$ cat config.mk
export PLATFORM = ihp-sg13g2
export DESIGN_NAME = multi_alarm_ctrl
export DESIGN_NICKNAME = d
export VERILOG_FILES = /design/src/rtl/multi_alarm_ctrl.sv
export SDC_FILE = /design/constraint.sdc
export NUM_CORES = 1
export LEC_CHECK = 0
export ABC_AREA = 1
export BUFFER_PORTS_ARGS = -buffer_cell sg13g2_buf_2
export CAP_MARGIN = 20
export CORE_MARGIN = 20
export CORE_UTILIZATION = 40
export CTS_CLUSTER_SIZE = 5
export DETAILED_ROUTE_END_ITERATION = 12
export PLACE_DENSITY = 0.53
export SYNTH_ARGS = -nofsm -noshare
export SYNTH_HDL_FRONTEND = slang
export SYNTH_SLANG_ARGS = --single-unit
$ cat constraint.sdc
create_clock -name clk -period 3.2 [get_ports clk]
set_input_delay 0.16 -clock clk [delete_from_list [all_inputs] [get_ports clk]]
set_output_delay 0.16 -clock clk [all_outputs]
set_load 0.01 [all_outputs]
$ cat src/rtl/multi_alarm_ctrl.sv
// Alarm clock controller: BCD time of day, N editable alarms, and a ring
// sequencer with snooze and auto-stop.
//
// Edit FSM   | meaning
// E_RUN      | clock runs, edit keys ignored
// E_HOUR     | add/sub change the hour of the selected target
// E_MIN      | add/sub change the minute of the selected target
//
// Ring FSM   | meaning
// QUIET      | no alarm active
// RINGING    | ring asserted for alarm ring_id
// SNOOZED    | waiting SNOOZE_MIN minute boundaries before ringing again
module multi_alarm_ctrl #(
    parameter int CLK_FREQ   = 50_000_000,
    parameter int N_ALARM    = 4,
    parameter int SNOOZE_MIN = 5,
    parameter int RING_MIN   = 1,
    localparam int IW        = (N_ALARM > 1) ? $clog2(N_ALARM) : 1
) (
    input  logic            clk,
    input  logic            rst,
    input  logic            sel_alarm,
    input  logic [IW-1:0]   alarm_idx,
    input  logic [N_ALARM-1:0] alarm_en,
    input  logic            key_adj,
    input  logic            key_add,
    input  logic            key_sub,
    input  logic            snooze,
    input  logic            stop,
    output logic [3:0]      hour_h,
    output logic [3:0]      hour_l,
    output logic [3:0]      min_h,
    output logic [3:0]      min_l,
    output logic [3:0]      sec_h,
    output logic [3:0]      sec_l,
    output logic [3:0]      al_hour_h,
    output logic [3:0]      al_hour_l,
    output logic [3:0]      al_min_h,
    output logic [3:0]      al_min_l,
    output logic [1:0]      adjust,
    output logic            ring,
    output logic [IW-1:0]   ring_id,
    output logic            sec_tick
);
    localparam int PW = (CLK_FREQ > 1) ? $clog2(CLK_FREQ) : 1;
    localparam logic [PW-1:0] PRESC_MAX = PW'(CLK_FREQ - 1);

    typedef enum logic [1:0] {E_RUN = 2'd0, E_HOUR = 2'd1, E_MIN = 2'd2} edit_t;
    typedef enum logic [1:0] {QUIET = 2'd0, RINGING = 2'd1, SNOOZED = 2'd2} ring_t;

    function automatic logic [7:0] bcd_inc(input logic [7:0] v, input logic [7:0] max);
        if (v == max)          return 8'h00;
        else if (v[3:0] == 4'd9) return {v[7:4] + 4'd1, 4'd0};
        else                   return {v[7:4], v[3:0] + 4'd1};
    endfunction

    function automatic logic [7:0] bcd_dec(input logic [7:0] v, input logic [7:0] max);
        if (v == 8'h00)        return max;
        else if (v[3:0] == 4'd0) return {v[7:4] - 4'd1, 4'd9};
        else                   return {v[7:4], v[3:0] - 4'd1};
    endfunction

    logic [PW-1:0] presc, presc_n;
    logic [7:0]    hh, mm, ss, hh_n, mm_n, ss_n;
    logic [7:0]    al_hh [N_ALARM];
    logic [7:0]    al_mm [N_ALARM];
    edit_t         edit_st, edit_nx;
    ring_t         ring_st, ring_nx;
    logic [5:0]    rcnt, rcnt_n;
    logic [IW-1:0] rid, rid_n, hit_id;
    logic          hit, match, min_tick, armed, key_ok, edit_time, idx_ok;

    assign sec_tick  = (presc == PRESC_MAX);
    assign key_ok    = (key_add ^ key_sub) && (edit_st != E_RUN);
    assign edit_time = !sel_alarm && (edit_st != E_RUN);
    assign idx_ok    = int'(alarm_idx) < N_ALARM;
    assign min_tick  = sec_tick && (ss == 8'h59);
    assign armed     = alarm_en[rid];

    always_comb begin
        edit_nx = edit_st;
        if (key_adj) begin
            case (edit_st)
                E_RUN:   edit_nx = E_HOUR;
                E_HOUR:  edit_nx = E_MIN;
                default: edit_nx = E_RUN;
            endcase
        end
    end

    // Seconds keep counting while the time is being edited, but never carry.
    always_comb begin
        presc_n = sec_tick ? '0 : presc + PW'(1);
        hh_n = hh;
        mm_n = mm;
        ss_n = ss;
        if (sec_tick) begin
            ss_n = bcd_inc(ss, 8'h59);
            if (ss == 8'h59 && !edit_time) begin
                mm_n = bcd_inc(mm, 8'h59);
                if (mm == 8'h59) hh_n = bcd_inc(hh, 8'h23);
            end
        end
        if (key_ok && !sel_alarm) begin
            if (edit_st == E_HOUR) begin
                hh_n = key_add ? bcd_inc(hh, 8'h23) : bcd_dec(hh, 8'h23);
            end else if (edit_st == E_MIN) begin
                mm_n    = key_add ? bcd_inc(mm, 8'h59) : bcd_dec(mm, 8'h59);
                ss_n    = 8'h00;
                presc_n = '0;
            end
        end
    end

    // Descending scan so the lowest matching index wins.
    always_comb begin
        hit    = 1'b0;
        hit_id = '0;
        for (int i = N_ALARM - 1; i >= 0; i--) begin
            if (alarm_en[i] && al_hh[i] == hh_n && al_mm[i] == mm_n) begin
                hit    = 1'b1;
                hit_id = IW'(i);
            end
        end
    end

    assign match = sec_tick && (ss_n == 8'h00) && hit;

    always_comb begin
        ring_nx = ring_st;
        rcnt_n  = rcnt;
        rid_n   = rid;
        case (ring_st)
            QUIET: begin
                if (match) begin
                    ring_nx = RINGING;
                    rcnt_n  = 6'(RING_MIN);
                    rid_n   = hit_id;
                end
            end
            RINGING: begin
                if (stop || !armed) begin
                    ring_nx = QUIET;
                end else if (snooze) begin
                    ring_nx = SNOOZED;
                    rcnt_n  = 6'(SNOOZE_MIN);
                end else if (min_tick) begin
                    if (rcnt == 6'd1) ring_nx = QUIET;
                    else              rcnt_n  = rcnt - 6'd1;
                end
            end
            SNOOZED: begin
                if (stop || !armed) begin
                    ring_nx = QUIET;
                end else if (min_tick) begin
                    if (rcnt == 6'd1) begin
                        ring_nx = RINGING;
                        rcnt_n  = 6'(RING_MIN);
                    end else begin
                        rcnt_n = rcnt - 6'd1;
                    end
                end
            end
            default: ring_nx = QUIET;
        endcase
    end

    always_ff @(posedge clk or posedge rst) begin
        if (rst) begin
            presc   <= '0;
            hh      <= 8'h00;
            mm      <= 8'h00;
            ss      <= 8'h00;
            edit_st <= E_RUN;
            ring_st <= QUIET;
            rcnt    <= '0;
            rid     <= '0;
            for (int i = 0; i < N_ALARM; i++) begin
                al_hh[i] <= 8'h00;
                al_mm[i] <= 8'h00;
            end
        end else begin
            presc   <= presc_n;
            hh      <= hh_n;
            mm      <= mm_n;
            ss      <= ss_n;
            edit_st <= edit_nx;
            ring_st <= ring_nx;
            rcnt    <= rcnt_n;
            rid     <= rid_n;
            if (key_ok && sel_alarm && idx_ok) begin
                if (edit_st == E_HOUR)
                    al_hh[alarm_idx] <= key_add ? bcd_inc(al_hh[alarm_idx], 8'h23)
                                                : bcd_dec(al_hh[alarm_idx], 8'h23);
                else if (edit_st == E_MIN)
                    al_mm[alarm_idx] <= key_add ? bcd_inc(al_mm[alarm_idx], 8'h59)
                                                : bcd_dec(al_mm[alarm_idx], 8'h59);
            end
        end
    end

    always_comb begin
        {al_hour_h, al_hour_l, al_min_h, al_min_l} = 16'h0000;
        if (idx_ok) {al_hour_h, al_hour_l, al_min_h, al_min_l} = {al_hh[alarm_idx], al_mm[alarm_idx]};
    end

    assign {hour_h, hour_l} = hh;
    assign {min_h, min_l}   = mm;
    assign {sec_h, sec_l}   = ss;
    assign adjust           = edit_st;
    assign ring             = (ring_st == RINGING);
    assign ring_id          = rid;

endmodule

$ cat ihp-sg13g2_excerpts/config.mk
# Excerpt of ihp-sg13g2/config.mk
# A value set with ?= is a default, which the design's own settings replace.
export DONT_USE_CELLS += \
sg13g2_lgcp_1 \
sg13g2_sighold \
sg13g2_slgcp_1 \
sg13g2_dfrbp_2
export IO_PLACER_V ?= Metal2
export IO_PLACER_H ?= Metal3
export MIN_ROUTING_LAYER    ?= Metal2
export MAX_ROUTING_LAYER    ?= Metal5
$ cat ihp-sg13g2_excerpts/tech.lef
# Excerpt of ihp-sg13g2/lef/sg13g2_tech.lef
LAYER Metal1
  TYPE ROUTING ;
  DIRECTION HORIZONTAL ;
  PITCH 0.42 ;
  WIDTH 0.16 ;
END Metal1
LAYER Metal2
  TYPE ROUTING ;
  DIRECTION VERTICAL ;
  PITCH 0.48 ;
  WIDTH 0.20 ;
END Metal2
LAYER Metal3
  TYPE ROUTING ;
  DIRECTION HORIZONTAL ;
  PITCH 0.42 ;
  WIDTH 0.20 ;
END Metal3
LAYER Metal4
  TYPE ROUTING ;
  DIRECTION VERTICAL ;
  PITCH 0.48 ;
  WIDTH 0.20 ;
END Metal4
LAYER Metal5
  TYPE ROUTING ;
  DIRECTION HORIZONTAL ;
  PITCH 0.42 ;
  WIDTH 0.20 ;
END Metal5
# Excerpt of ihp-sg13g2/lef/sg13g2_stdcell.lef
SITE CoreSite
  CLASS CORE ;
  SIZE 0.48 BY 3.78 ;
END CoreSite
$ cat ihp-sg13g2_excerpts/setRC.tcl
# Excerpt of ihp-sg13g2/setRC.tcl
# Resistance in kohm and capacitance in pF, per um of wire. Final timing uses extracted values instead.
set_layer_rc -layer Metal2 -resistance 2.53519E-03 -capacitance 1.69121E-04
set_layer_rc -layer Metal3 -resistance 1.54329E-03 -capacitance 1.82832E-04
set_layer_rc -layer Metal4 -resistance 6.31424E-04 -capacitance 1.66454E-04
set_layer_rc -layer Metal5 -resistance 6.84051E-04 -capacitance 8.57431E-05
set_wire_rc -signal -resistance 2.07259E-03 -capacitance 1.73072E-04
set_wire_rc -clock -resistance 2.48603E-03 -capacitance 1.44812E-04
$ cat ihp-sg13g2_excerpts/cells.lib
/* Excerpt of the cell library that the flow read, with its values unchanged. It holds, for a
   selection of cell families, the type with the most total area after synthesis of the first run.
   It also covers part of the worst setup path after synthesis of the first run. Some of that path's
   arcs have their delay table, with only the index points near the path's slews and loads. Further
   tables are examples, with their first few index points only. Everything else is left out. */
/* ihp-sg13g2/lib/sg13g2_stdcell_typ_1p20V_25C.lib */
library (sg13g2_stdcell_typ_1p20V_25C) {
  delay_model : table_lookup;
  capacitive_load_unit (1,pf);
  leakage_power_unit : "1pW";
  time_unit : "1ns";
  voltage_unit : "1V";
  nom_temperature : 25;
  nom_voltage : 1.2;
  operating_conditions (sg13g2_stdcell_typ_1p20V_25C) {
    process : 1;
    temperature : 25;
    voltage : 1.2;
  }
  lu_table_template (TIMING_DELAY_7x7ds1) {
    variable_1 : input_net_transition;
    variable_2 : total_output_net_capacitance;
  }
  power_lut_template (passive_POWER_7x1ds1) {
    variable_1 : input_transition_time;
  }
  cell (sg13g2_buf_8) {
    area : 23.5872;
    pin (X) {
      direction : "output";
      function : "A";
      timing () {
        related_pin : "A";
        timing_sense : positive_unate;
        timing_type : combinational;
        cell_rise (TIMING_DELAY_7x7ds1) {
          index_1 ("0.0186, 0.0966, 0.174");
          index_2 ("0.001, 0.1872, 0.312");
          values ( \
            "0.0558704, 0.128711, 0.172578", \
            "0.0936785, 0.167695, 0.211413", \
            "0.118276, 0.194256, 0.23788" \
          );
        }
      }
    }
    pin (A) {
      direction : "input";
      capacitance : 0.00856578;
    }
  }
  cell (sg13g2_dfrbpq_1) {
    area : 48.9888;
    cell_leakage_power : 510.516;
    pin (Q) {
      direction : "output";
      function : "IQ";
      timing () {
        related_pin : "CLK";
        timing_sense : non_unate;
        timing_type : rising_edge;
        cell_rise (TIMING_DELAY_7x7ds1) {
          index_1 ("0.0186, 0.0966");
          index_2 ("0.001, 0.0234");
          values ( \
            "0.156312, 0.221556", \
            "0.193883, 0.259702" \
          );
        }
      }
    }
    pin (CLK) {
      direction : "input";
      capacitance : 0.00276968;
      internal_power () {
        rise_power (passive_POWER_7x1ds1) {
          index_1 ("0.0186, 0.0966");
          values ( \
            "0.0110468, 0.0106605" \
          );
        }
      }
    }
    pin (D) {
      direction : "input";
      capacitance : 0.00141962;
    }
    pin (RESET_B) {
      direction : "input";
      capacitance : 0.00508666;
    }
    ff (IQ,IQN) {
      clear : "RESET_B'";
      clocked_on : "CLK";
      next_state : "D";
    }
  }
  cell (sg13g2_nand2_1) {
    area : 7.2576;
    cell_leakage_power : 81.2456;
    pin (Y) {
      direction : "output";
      function : "!(A*B)";
      timing () {
        related_pin : "B";
        timing_sense : negative_unate;
        timing_type : combinational;
        cell_fall (TIMING_DELAY_7x7ds1) {
          index_1 ("0.0186, 0.0966, 0.174");
          index_2 ("0.001, 0.0234, 0.039");
          values ( \
            "0.0350609, 0.128175, 0.191859", \
            "0.0596944, 0.16506, 0.229528", \
            "0.0739712, 0.196359, 0.264002" \
          );
        }
      }
    }
    pin (A) {
      direction : "input";
      capacitance : 0.00288593;
    }
    pin (B) {
      direction : "input";
      capacitance : 0.00297812;
    }
  }
  cell (sg13g2_nand2_2) {
    area : 10.8864;
    pin (Y) {
      direction : "output";
      function : "!(A*B)";
      timing () {
        related_pin : "A";
        timing_sense : negative_unate;
        timing_type : combinational;
        cell_fall (TIMING_DELAY_7x7ds1) {
          index_1 ("0.0186, 0.0966");
          index_2 ("0.001, 0.0468");
          values ( \
            "0.027759, 0.128487", \
            "0.0486642, 0.169885" \
          );
        }
      }
    }
    pin (A) {
      direction : "input";
      capacitance : 0.00559162;
    }
    pin (B) {
      direction : "input";
      capacitance : 0.00571313;
    }
  }
  cell (sg13g2_nor2_1) {
    area : 7.2576;
    cell_leakage_power : 82.9235;
    pin (Y) {
      direction : "output";
      function : "!(A+B)";
    }
    pin (A) {
      direction : "input";
      capacitance : 0.00304068;
    }
    pin (B) {
      direction : "input";
      capacitance : 0.00291906;
    }
  }
  cell (sg13g2_nor2_2) {
    area : 10.8864;
    pin (Y) {
      direction : "output";
      function : "!(A+B)";
      timing () {
        related_pin : "B";
        timing_sense : negative_unate;
        timing_type : combinational;
        cell_rise (TIMING_DELAY_7x7ds1) {
          index_1 ("0.0186, 0.0966");
          index_2 ("0.001, 0.0234, 0.039");
          values ( \
            "0.0310609, 0.0993172, 0.144975", \
            "0.0515849, 0.133242, 0.179925" \
          );
        }
      }
    }
    pin (A) {
      direction : "input";
      capacitance : 0.00580332;
    }
    pin (B) {
      direction : "input";
      capacitance : 0.00560432;
    }
  }
  cell (sg13g2_nor2b_2) {
    area : 12.7008;
    pin (Y) {
      direction : "output";
      function : "!(A+!B_N)";
      timing () {
        related_pin : "A";
        timing_sense : negative_unate;
        timing_type : combinational;
        cell_rise (TIMING_DELAY_7x7ds1) {
          index_1 ("0.0186, 0.0966, 0.174");
          index_2 ("0.001, 0.0468");
          values ( \
            "0.0307219, 0.166918", \
            "0.0513053, 0.202243", \
            "0.0617032, 0.235822" \
          );
        }
      }
    }
    pin (A) {
      direction : "input";
      capacitance : 0.00567165;
    }
    pin (B_N) {
      direction : "input";
      capacitance : 0.00268047;
    }
  }
  cell (sg13g2_nor3_2) {
    area : 16.3296;
    pin (Y) {
      direction : "output";
      function : "!(A+B+C)";
      timing () {
        related_pin : "C";
        timing_sense : negative_unate;
        timing_type : combinational;
        cell_rise (TIMING_DELAY_7x7ds1) {
          index_1 ("0.0186, 0.0966, 0.174, 0.3294");
          index_2 ("0.001, 0.0468");
          values ( \
            "0.0462979, 0.253526", \
            "0.0695274, 0.282839", \
            "0.0837911, 0.313448", \
            "0.103388, 0.372808" \
          );
        }
      }
    }
    pin (A) {
      direction : "input";
      capacitance : 0.00575969;
    }
    pin (B) {
      direction : "input";
      capacitance : 0.0057518;
    }
    pin (C) {
      direction : "input";
      capacitance : 0.00557185;
    }
  }
}
# Use of the excerpt's cells after synthesis of the first run
synth_cell_usage:
  columns: ["cell", "n", "total_area_um2"]
  rows:
  - ["dfrbpq_1", 126, 6172.6]
  - ["nand2_1", 278, 2017.6]
  - ["nor2_1", 176, 1277.3]
  - ["nand2_2", 37, 402.8]
  - ["nor2_2", 14, 152.4]
  - ["buf_8", 5, 117.9]
  - ["nor3_2", 6, 98.0]
  - ["nor2b_2", 3, 38.1]
  - ["types not in the excerpt (23)", 697, 6137.2]
  - ["all cells", 1342, 16413.9]

# Cell delays on the worst setup path before layout of the first run
# No wires, ideal clock.
synth_launch:
  path_type: "register -> register"
  launch_clk_at_ns: 0.0000
synth_arcs:
  columns: ["cell", "arc", "edge_in_out", "input_transition_ns", "fanout", "load_pF", "arc_delay_ns"]
  rows:
  - ["dfrbpq_1", "CLK to Q", "rise to rise", 0.0000, 3, 0.0120, 0.1792]
  - ["nand2_2", "B to Y", "rise to fall", 0.0592, 3, 0.0111, 0.0693]
  - ["nor3_2", "C to Y", "fall to rise", 0.0495, 4, 0.0118, 0.1050]
  - ["nand3_1", "A to Y", "rise to fall", 0.1130, 2, 0.0083, 0.1225]
  - ["nor2b_2", "A to Y", "fall to rise", 0.1052, 1, 0.0087, 0.0783]
  - ["buf_8", "A to X", "rise to rise", 0.0684, 8, 0.0264, 0.0900]
  - ["nand3_1", "C to Y", "rise to fall", 0.0288, 3, 0.0138, 0.1381]
  - ["nor3_2", "C to Y", "fall to rise", 0.1390, 1, 0.0087, 0.1148]
  - ["buf_8", "A to X", "rise to rise", 0.1073, 10, 0.0322, 0.1095]
  - ["nand2_2", "A to Y", "rise to fall", 0.0333, 7, 0.0226, 0.0809]
  - ["nand2_2", "A to Y", "fall to rise", 0.0806, 1, 0.0029, 0.0388]
  - ["nand3_1", "A to Y", "rise to fall", 0.0302, 4, 0.0140, 0.1280]
  - ["[2 not listed]", null, null, null, null, null, null]
  - ["nand2_1", "B to Y", "rise to fall", 0.0867, 1, 0.0058, 0.0790]
  - ["nor2_2", "A to Y", "fall to rise", 0.0520, 1, 0.0029, 0.0554]
  - ["nand2_1", "A to Y", "rise to fall", 0.0414, 1, 0.0055, 0.0566]
  - ["nor2_2", "B to Y", "fall to rise", 0.0470, 1, 0.0030, 0.0450]
  - ["nor2_1", "B to Y", "rise to fall", 0.0360, 1, 0.0055, 0.0382]
  - ["nand2_2", "A to Y", "fall to rise", 0.0330, 1, 0.0057, 0.0311]
  - ["nand2_2", "A to Y", "rise to fall", 0.0276, 1, 0.0055, 0.0403]
  - ["nand2_2", "A to Y", "fall to rise", 0.0454, 1, 0.0087, 0.0394]
  - ["buf_8", "A to X", "rise to rise", 0.0368, 9, 0.0290, 0.0757]
  - ["nand2_2", "A to Y", "rise to fall", 0.0287, 6, 0.0171, 0.0667]
  - ["nand2_1", "A to Y", "fall to rise", 0.0633, 1, 0.0057, 0.0507]
  - ["nand2_2", "A to Y", "rise to fall", 0.0418, 1, 0.0014, 0.0350]
synth_path_end:
  arrival_time_ns: 2.0519
  required_ns: 3.0815
  setup_slack_ns: 1.0296

==> impl_metrics.yaml, run 1 <==
status:
  status: "finished with violations"
  violations: "max-fanout violations"
layout:
  nNetsFinal: 1486
  drive_above_1_share_pct: 11.8
  antenna_cells: 0
  area_delta_synth_final_pct: 12.8
  final_cell_mix: "nand2_1, inv_1, nor2_1"
  multiInputGateArea_sq_mm: 0.00875
  final-seq-area_sq_mm: 0.00617
  fillers: 2510
  design_area_sq_mm: 0.0185
  mostFrequentLayoutCell: "nand2_1"
timing:
  hold_slack_ns: 0.135
  min_period_ns: 2.73
  max-slew-margin-rel_pct: 83.2
  drv_fanout: 1
  fin_crit_sh_pct: 85.4
  slew_viol_final: 0
  fin_setup_tns_ns: 0
  finalHoldViolations: 0
  rsz0062_at_grt: "no"
  max_freq_mhz: 366
  worst_pin_slew_ns: 0.420
  setup_ws_ns: 0.469
  fin_skew_ns: 0.00714
  finalSetupViolCount: 0
die:
  fp-row-count: 52
  initial_core_util_pct: 41.3
  die_x_um: 243
  chipHeight_um: 243
  taps: 0
  die-area_sq_mm: 0.0588
  ioPinCount: 60
  fp.coreArea_sq_mm: 0.0397
yosys:
  netlist_area_sq_mm: 0.0164
  yosys_warnings: 1
  syn_avg_cell_area_sq_um: 12.2
  ys_ff_latch: 126
  netlist_instances: 1342
  ys_types: 31
  ys_seq_area_share_pct: 37.6
  synth.net_count: 1356
grt:
  grt_pass1_vias: 9166
  grt_usage_pct: 9.05
  antenna_found_initial: 0
  grt_first_pass_wirelength_um: 61300
  grt_overflow: 0
  grt_max_degree: 17
route:
  viasPerCell: 6.08
  num_vias: 8951
  drtIter0Drc: 428
  metal4_length_um: 1560
  wl_um: 39600
  drc_errors: 0
  dr_wl_metal3_um: 19100
  first_pass_iters: 5
  wl_per_cell_um: 26.9
  ant_nets: 0
  metal2_length_um: 18900
setup_path:
  crit_top_cell: "nand2_2"
  path_class: "register to register"
  crit_cells: 26
  rr_worst_depth: 26
  slowest_stage: "nor3_2"
  crit_family: "simple AND/OR/NAND/NOR gates"
  max_stage_delay_ns: 0.25
  end_kind: "register"
  critPathArrivalTime_ns: 2.98
  critical_path_required_ns: 3.45
  cp_max_fo: 7
  startpoint_type: "register"
  crit_buf_inv: 4
placed_design:
  gp_congestion: 0.492
  portBuffers: 59
  dpl_worst_slack_ns: 0.467
  dp_hpwl_um: 32300
  place_area_sq_mm: 0.0169
pwr:
  vdd_drop_max_uv: 10600
  leakage_uw: 1.40
  power.density_mw_per_mm2: 435
  p_comb_share_pct: 32.3
  power_frac_clock_pct: 26.1
  p_switching_uw: 2670
  switching_share_pct: 33.2
  power.share.sequential_pct: 41.5
  internal_power_uw: 5380
clock_network:
  cts_sinks: 126
  clock_latency_ns: 0.37
  numCtsBuffers: 49
  clockRootBuffer: "buf_8"
  postCtsSetupRepairBufs: 0
  clock_path_buffers: 3
  htree_num_levels: 5
  cts_tree: "done"
  path_clk_slew_ns: 0.02
hold_path:
  hp-class: "primary input to register"
  hold_path_depth: 6
flow_run:
  maxCapViolCount: 0
worst reg2reg max path: cells and delay by family, from the launching register on:
family / cells / stage delay, ns
flip-flops: 1 / 0.17
AND/OR/NAND/NOR: 22 / 1.91
buffers and inverters: 4 / 0.53
state kept, by name, indices dropped and copies added (netlist names):
name	cells
ss	8
ring_id	2
hh	8
al_mm	32
adjust	2
presc	26
ring_st	2
rcnt	6
al_hh	32
mm	8
kinds of logic (layout without fill, tap and decap cells):
family	count (synthesis)	in the layout	synth area share [%]
AND/OR/NAND/NOR	764	764	38.8
buffers and inverters	233	363	9.09
AO/OA/AOI/OAI	165	165	9.52
flip-flops	126	126	37.6
XOR/XNOR	44	44	3.89
multiplexers	10	10	1.11
power by group through the flow:
| stage | Combinational, uW | Sequential (uW) | Clock (uW) |
|---|---|---|---|
| after floorplan | 1930 | 3220 | 0 |
| after global placement | 2600 | 3370 | 0 |
| after detailed placement | 2600 | 3370 | 0 |
| after CTS | 2620 | 3350 | 2120 |
| after global routing | 2950 | 3410 | 2210 |
| final | 2610 | 3350 | 2100 |
final timing paths:
| path | slack, ns | end | from |
|---|---|---|---|
| setup / recovery | 0.47 | rcnt[3] | ss[1] |
| hold / removal | 0.13 | ring_st[0] | stop |
| setup reg to reg | 0.47 | rcnt[3] | ss[1] |
| hold reg to reg | 0.28 | presc[0] | presc[0] |
| max in group asynchronous | 2.06 | presc[15] | rst |
| min in group asynchronous | 0.16 | al_mm[26] | rst |
layer usage:
metal / GRT usage (%) / part of all wire [%]
Metal2: 20.4 / 48
Metal4: 0.482 / 3.9
Metal5: 0 / 0
Metal3: 15.9 / 48
repair_timing:
item / CTS / global route
hold endpoints to repair: 3 / 0
resized for setup: 0 / 0
hold buffers: 3 / 0
layout make-up:
class	count	area share (%)
clock inverters	2	0.0588
flip-flops and latches	126	33.3
inverters	188	5.62
clock buffers	49	8.13
multi-input cells	983	47.3
repair buffers	124	5.59
synthesized netlist by cell type:
master,instances,area [sq um]
nor2b_1,12,109
nor3_2,6,98.0
buf_4,4,58.1
dfrbpq_1,126,6170
mux2_1,10,181
nand2b_1,18,163
nor2_2,14,152
a21o_1,6,76.2
nand2_2,37,403
a22oi_1,25,271
nand2_1,278,2020
o21ai_1,78,708
and2_1,7,63.5
nor3_1,49,445
inv_1,183,996
nand3_1,120,1090
xor2_1,5,72.6
nor2_1,176,1280
or3_1,1,12.7
a21oi_1,56,508
nor2b_2,3,38.1
inv_4,2,21.8
nor4_1,12,131
nand4_1,14,152
buf_8,5,118
nand3b_1,7,88.9
buf_2,8,72.6
inv_2,3,21.8
and3_1,10,127
xnor2_1,39,566
buf_1,28,203
metrics by stage:
| step | std cells | power [uW] | utilization [%] |
|---|---|---|---|
| after floorplan | 1342 | 5150 | - |
| after global placement | 1418 | 5970 | 42.7 |
| after detailed placement | 1418 | 5960 | 42.7 |
| after CTS | 1472 | 8080 | 46.6 |
| after global routing | 1472 | 8570 | 46.6 |
| final | 1472 | 8050 | 46.6 |
No activity file was read; power rests on OpenSTA's default activity.
==> run 2: changes to the inputs <==
CORE_UTILIZATION = 35   (was 40)
PLACE_DENSITY = 0.47   (was 0.53)
==> run 2 against run 1 <==
The run still ends with max-fanout violations unresolved. Final area increased by 0.25%. Clock skew increased by 0.0011 ns. Cell count rose by 0.34%. Critical endpoint unchanged.
==> impl_metrics.yaml, run 2 (synthesis results as in run 1) <==
die:
  fp.coreArea_sq_mm: 0.0457
  ioPinCount: 60
  taps: 0
  fp-row-count: 56
  chipHeight_um: 257
  die_x_um: 257
  die-area_sq_mm: 0.0658
  initial_core_util_pct: 35.9
timing:
  fin_skew_ns: 0.00820
  finalHoldViolations: 0
  max-slew-margin-rel_pct: 81.4
  hold_slack_ns: 0.131
  rsz0062_at_grt: "no"
  fin_crit_sh_pct: 89.6
  max_freq_mhz: 349
  setup_ws_ns: 0.333
  worst_pin_slew_ns: 0.467
  finalSetupViolCount: 0
  min_period_ns: 2.87
  fin_setup_tns_ns: 0
  drv_fanout: 1
  slew_viol_final: 0
pwr:
  leakage_uw: 1.77
  power.density_mw_per_mm2: 436
  vdd_drop_max_uv: 11900
route:
  viasPerCell: 6.05
  num_vias: 8936
  first_pass_iters: 4
  metal2_length_um: 20000
  drc_errors: 0
  drtIter0Drc: 380
  dr_wl_metal3_um: 20300
  wl_per_cell_um: 28.1
  wl_um: 41500
  ant_nets: 0
  metal4_length_um: 1200
setup_path:
  end_kind: "register"
  critical_path_required_ns: 3.46
  startpoint_type: "register"
  path_class: "register to register"
  critPathArrivalTime_ns: 3.12
  crit_path_start: "presc[0]"
  r2r-start: "presc[0]"
  cp_max_fo: 8
hold_path:
  min_from: "stop"
  hp-class: "primary input to register"
clock_network:
  clock_path_buffers: 3
  clockRootBuffer: "buf_8"
  cts_resized: 0
  cts_tree: "done"
  clock_latency_ns: 0.37
  htree_num_levels: 5
  numCtsBuffers: 49
  cts_sinks: 126
  path_clk_slew_ns: 0.03
grt:
  grt_usage_pct: 8.42
  grt_overflow: 0
  grt_max_degree: 17
  antenna_found_initial: 0
  grt_pass1_vias: 9171
  grt_first_pass_wirelength_um: 63200
layout:
  nNetsFinal: 1491
  design_area_sq_mm: 0.0186
  final_cell_mix: "nand2_1, inv_1, nor2_1"
  area_delta_synth_final_pct: 13.1
  top_regs: "al_hh: 32 flops, al_mm: 32 flops, presc: 26 flops"
  antenna_cells: 0
  drive_above_1_share_pct: 11.9
  fillers: 3002
  mostFrequentLayoutCell: "nand2_1"
flow_run:
  maxCapViolCount: 0
placed_design:
  dp_hpwl_um: 34200
  gp_congestion: 0.508
  portBuffers: 59
  place_area_sq_mm: 0.0170
  dpl_worst_slack_ns: 0.349
status:
  status: "finished with violations"
  violations: "max-fanout violations"
## run 2: changes by cell type in the layout (fill, tap and decap cells not counted), sizes merged
cell	before	now
buf	170	175
## run 2: worst max-delay path, cell delays in order, from the launching register on
cell and delay [ns]:
dfrbpq_1 0.20, nand2_2 0.08, nor3_2 0.13, nand3_1 0.14
nor2b_2 0.18, nand3_1 0.25, nor3_2 0.29, nand2_2 0.14
nand2_1 0.06, nand3_1 0.26, nand3_1 0.09, nand3_1 0.19
nor2_1 0.10, nand2_1 0.07, nor2_1 0.07, nor2_1 0.05
nand2_2 0.05, nand2_2 0.05, nand2_2 0.06, buf_1 0.13
nand3_1 0.11, nand2_2 0.05
## run 2: layout make-up
class,instances,area (sq um),area share [%]
clock buffers,49,1500,8.10
clock inverters,2,10.9,0.0587
inverters,188,1040,5.60
multi-input cells,983,8750,47.2
flip-flops and latches,126,6170,33.3
repair buffers,129,1080,5.83
## run 2: metal layers
layer | up-vias | global-route usage, % | part of all wire (%)
Metal4 | 3 | 0.153 | 2.9
Metal3 | 167 | 14.9 | 49
Metal5 | - | 0 | 0.031
Metal1 | 4676 | - | -
Metal2 | 4090 | 19.0 | 48
## run 2: where the power goes
part	total (uW)	internal [uW]	switching, uW
clock	2110	1480	630
sequential	3360	2930	425
combinational	2620	967	1650
## run 2: final timing paths
| kind | to | slack (ns) | cells after the start |
|---|---|---|---|
| max in group asynchronous | rcnt[0] | 2.21 | 5 |
| hold reg to reg | presc[0] | 0.28 | 1 |
| min in group asynchronous | al_mm[0] | 0.20 | 2 |
| hold / removal | ring_st[0] | 0.13 | 6 |
| setup / recovery | rcnt[3] | 0.33 | 21 |
| setup reg to reg | rcnt[3] | 0.33 | 21 |
## run 2: stage by stage
step,util (%),power [uW],cells
finish,40.6,8090,1477
global route,40.6,8590,1477
floorplan,-,5150,1342
detailed placement,37.1,6000,1418
CTS,40.5,8130,1472
global placement,37.1,6020,1418
## run 2: repair_timing
item                                   CTS  global route
setup endpoints to repair                0             5
endpoints found under the hold margin    3             0
hold buffers                             3             0
setup buffers                            0             5
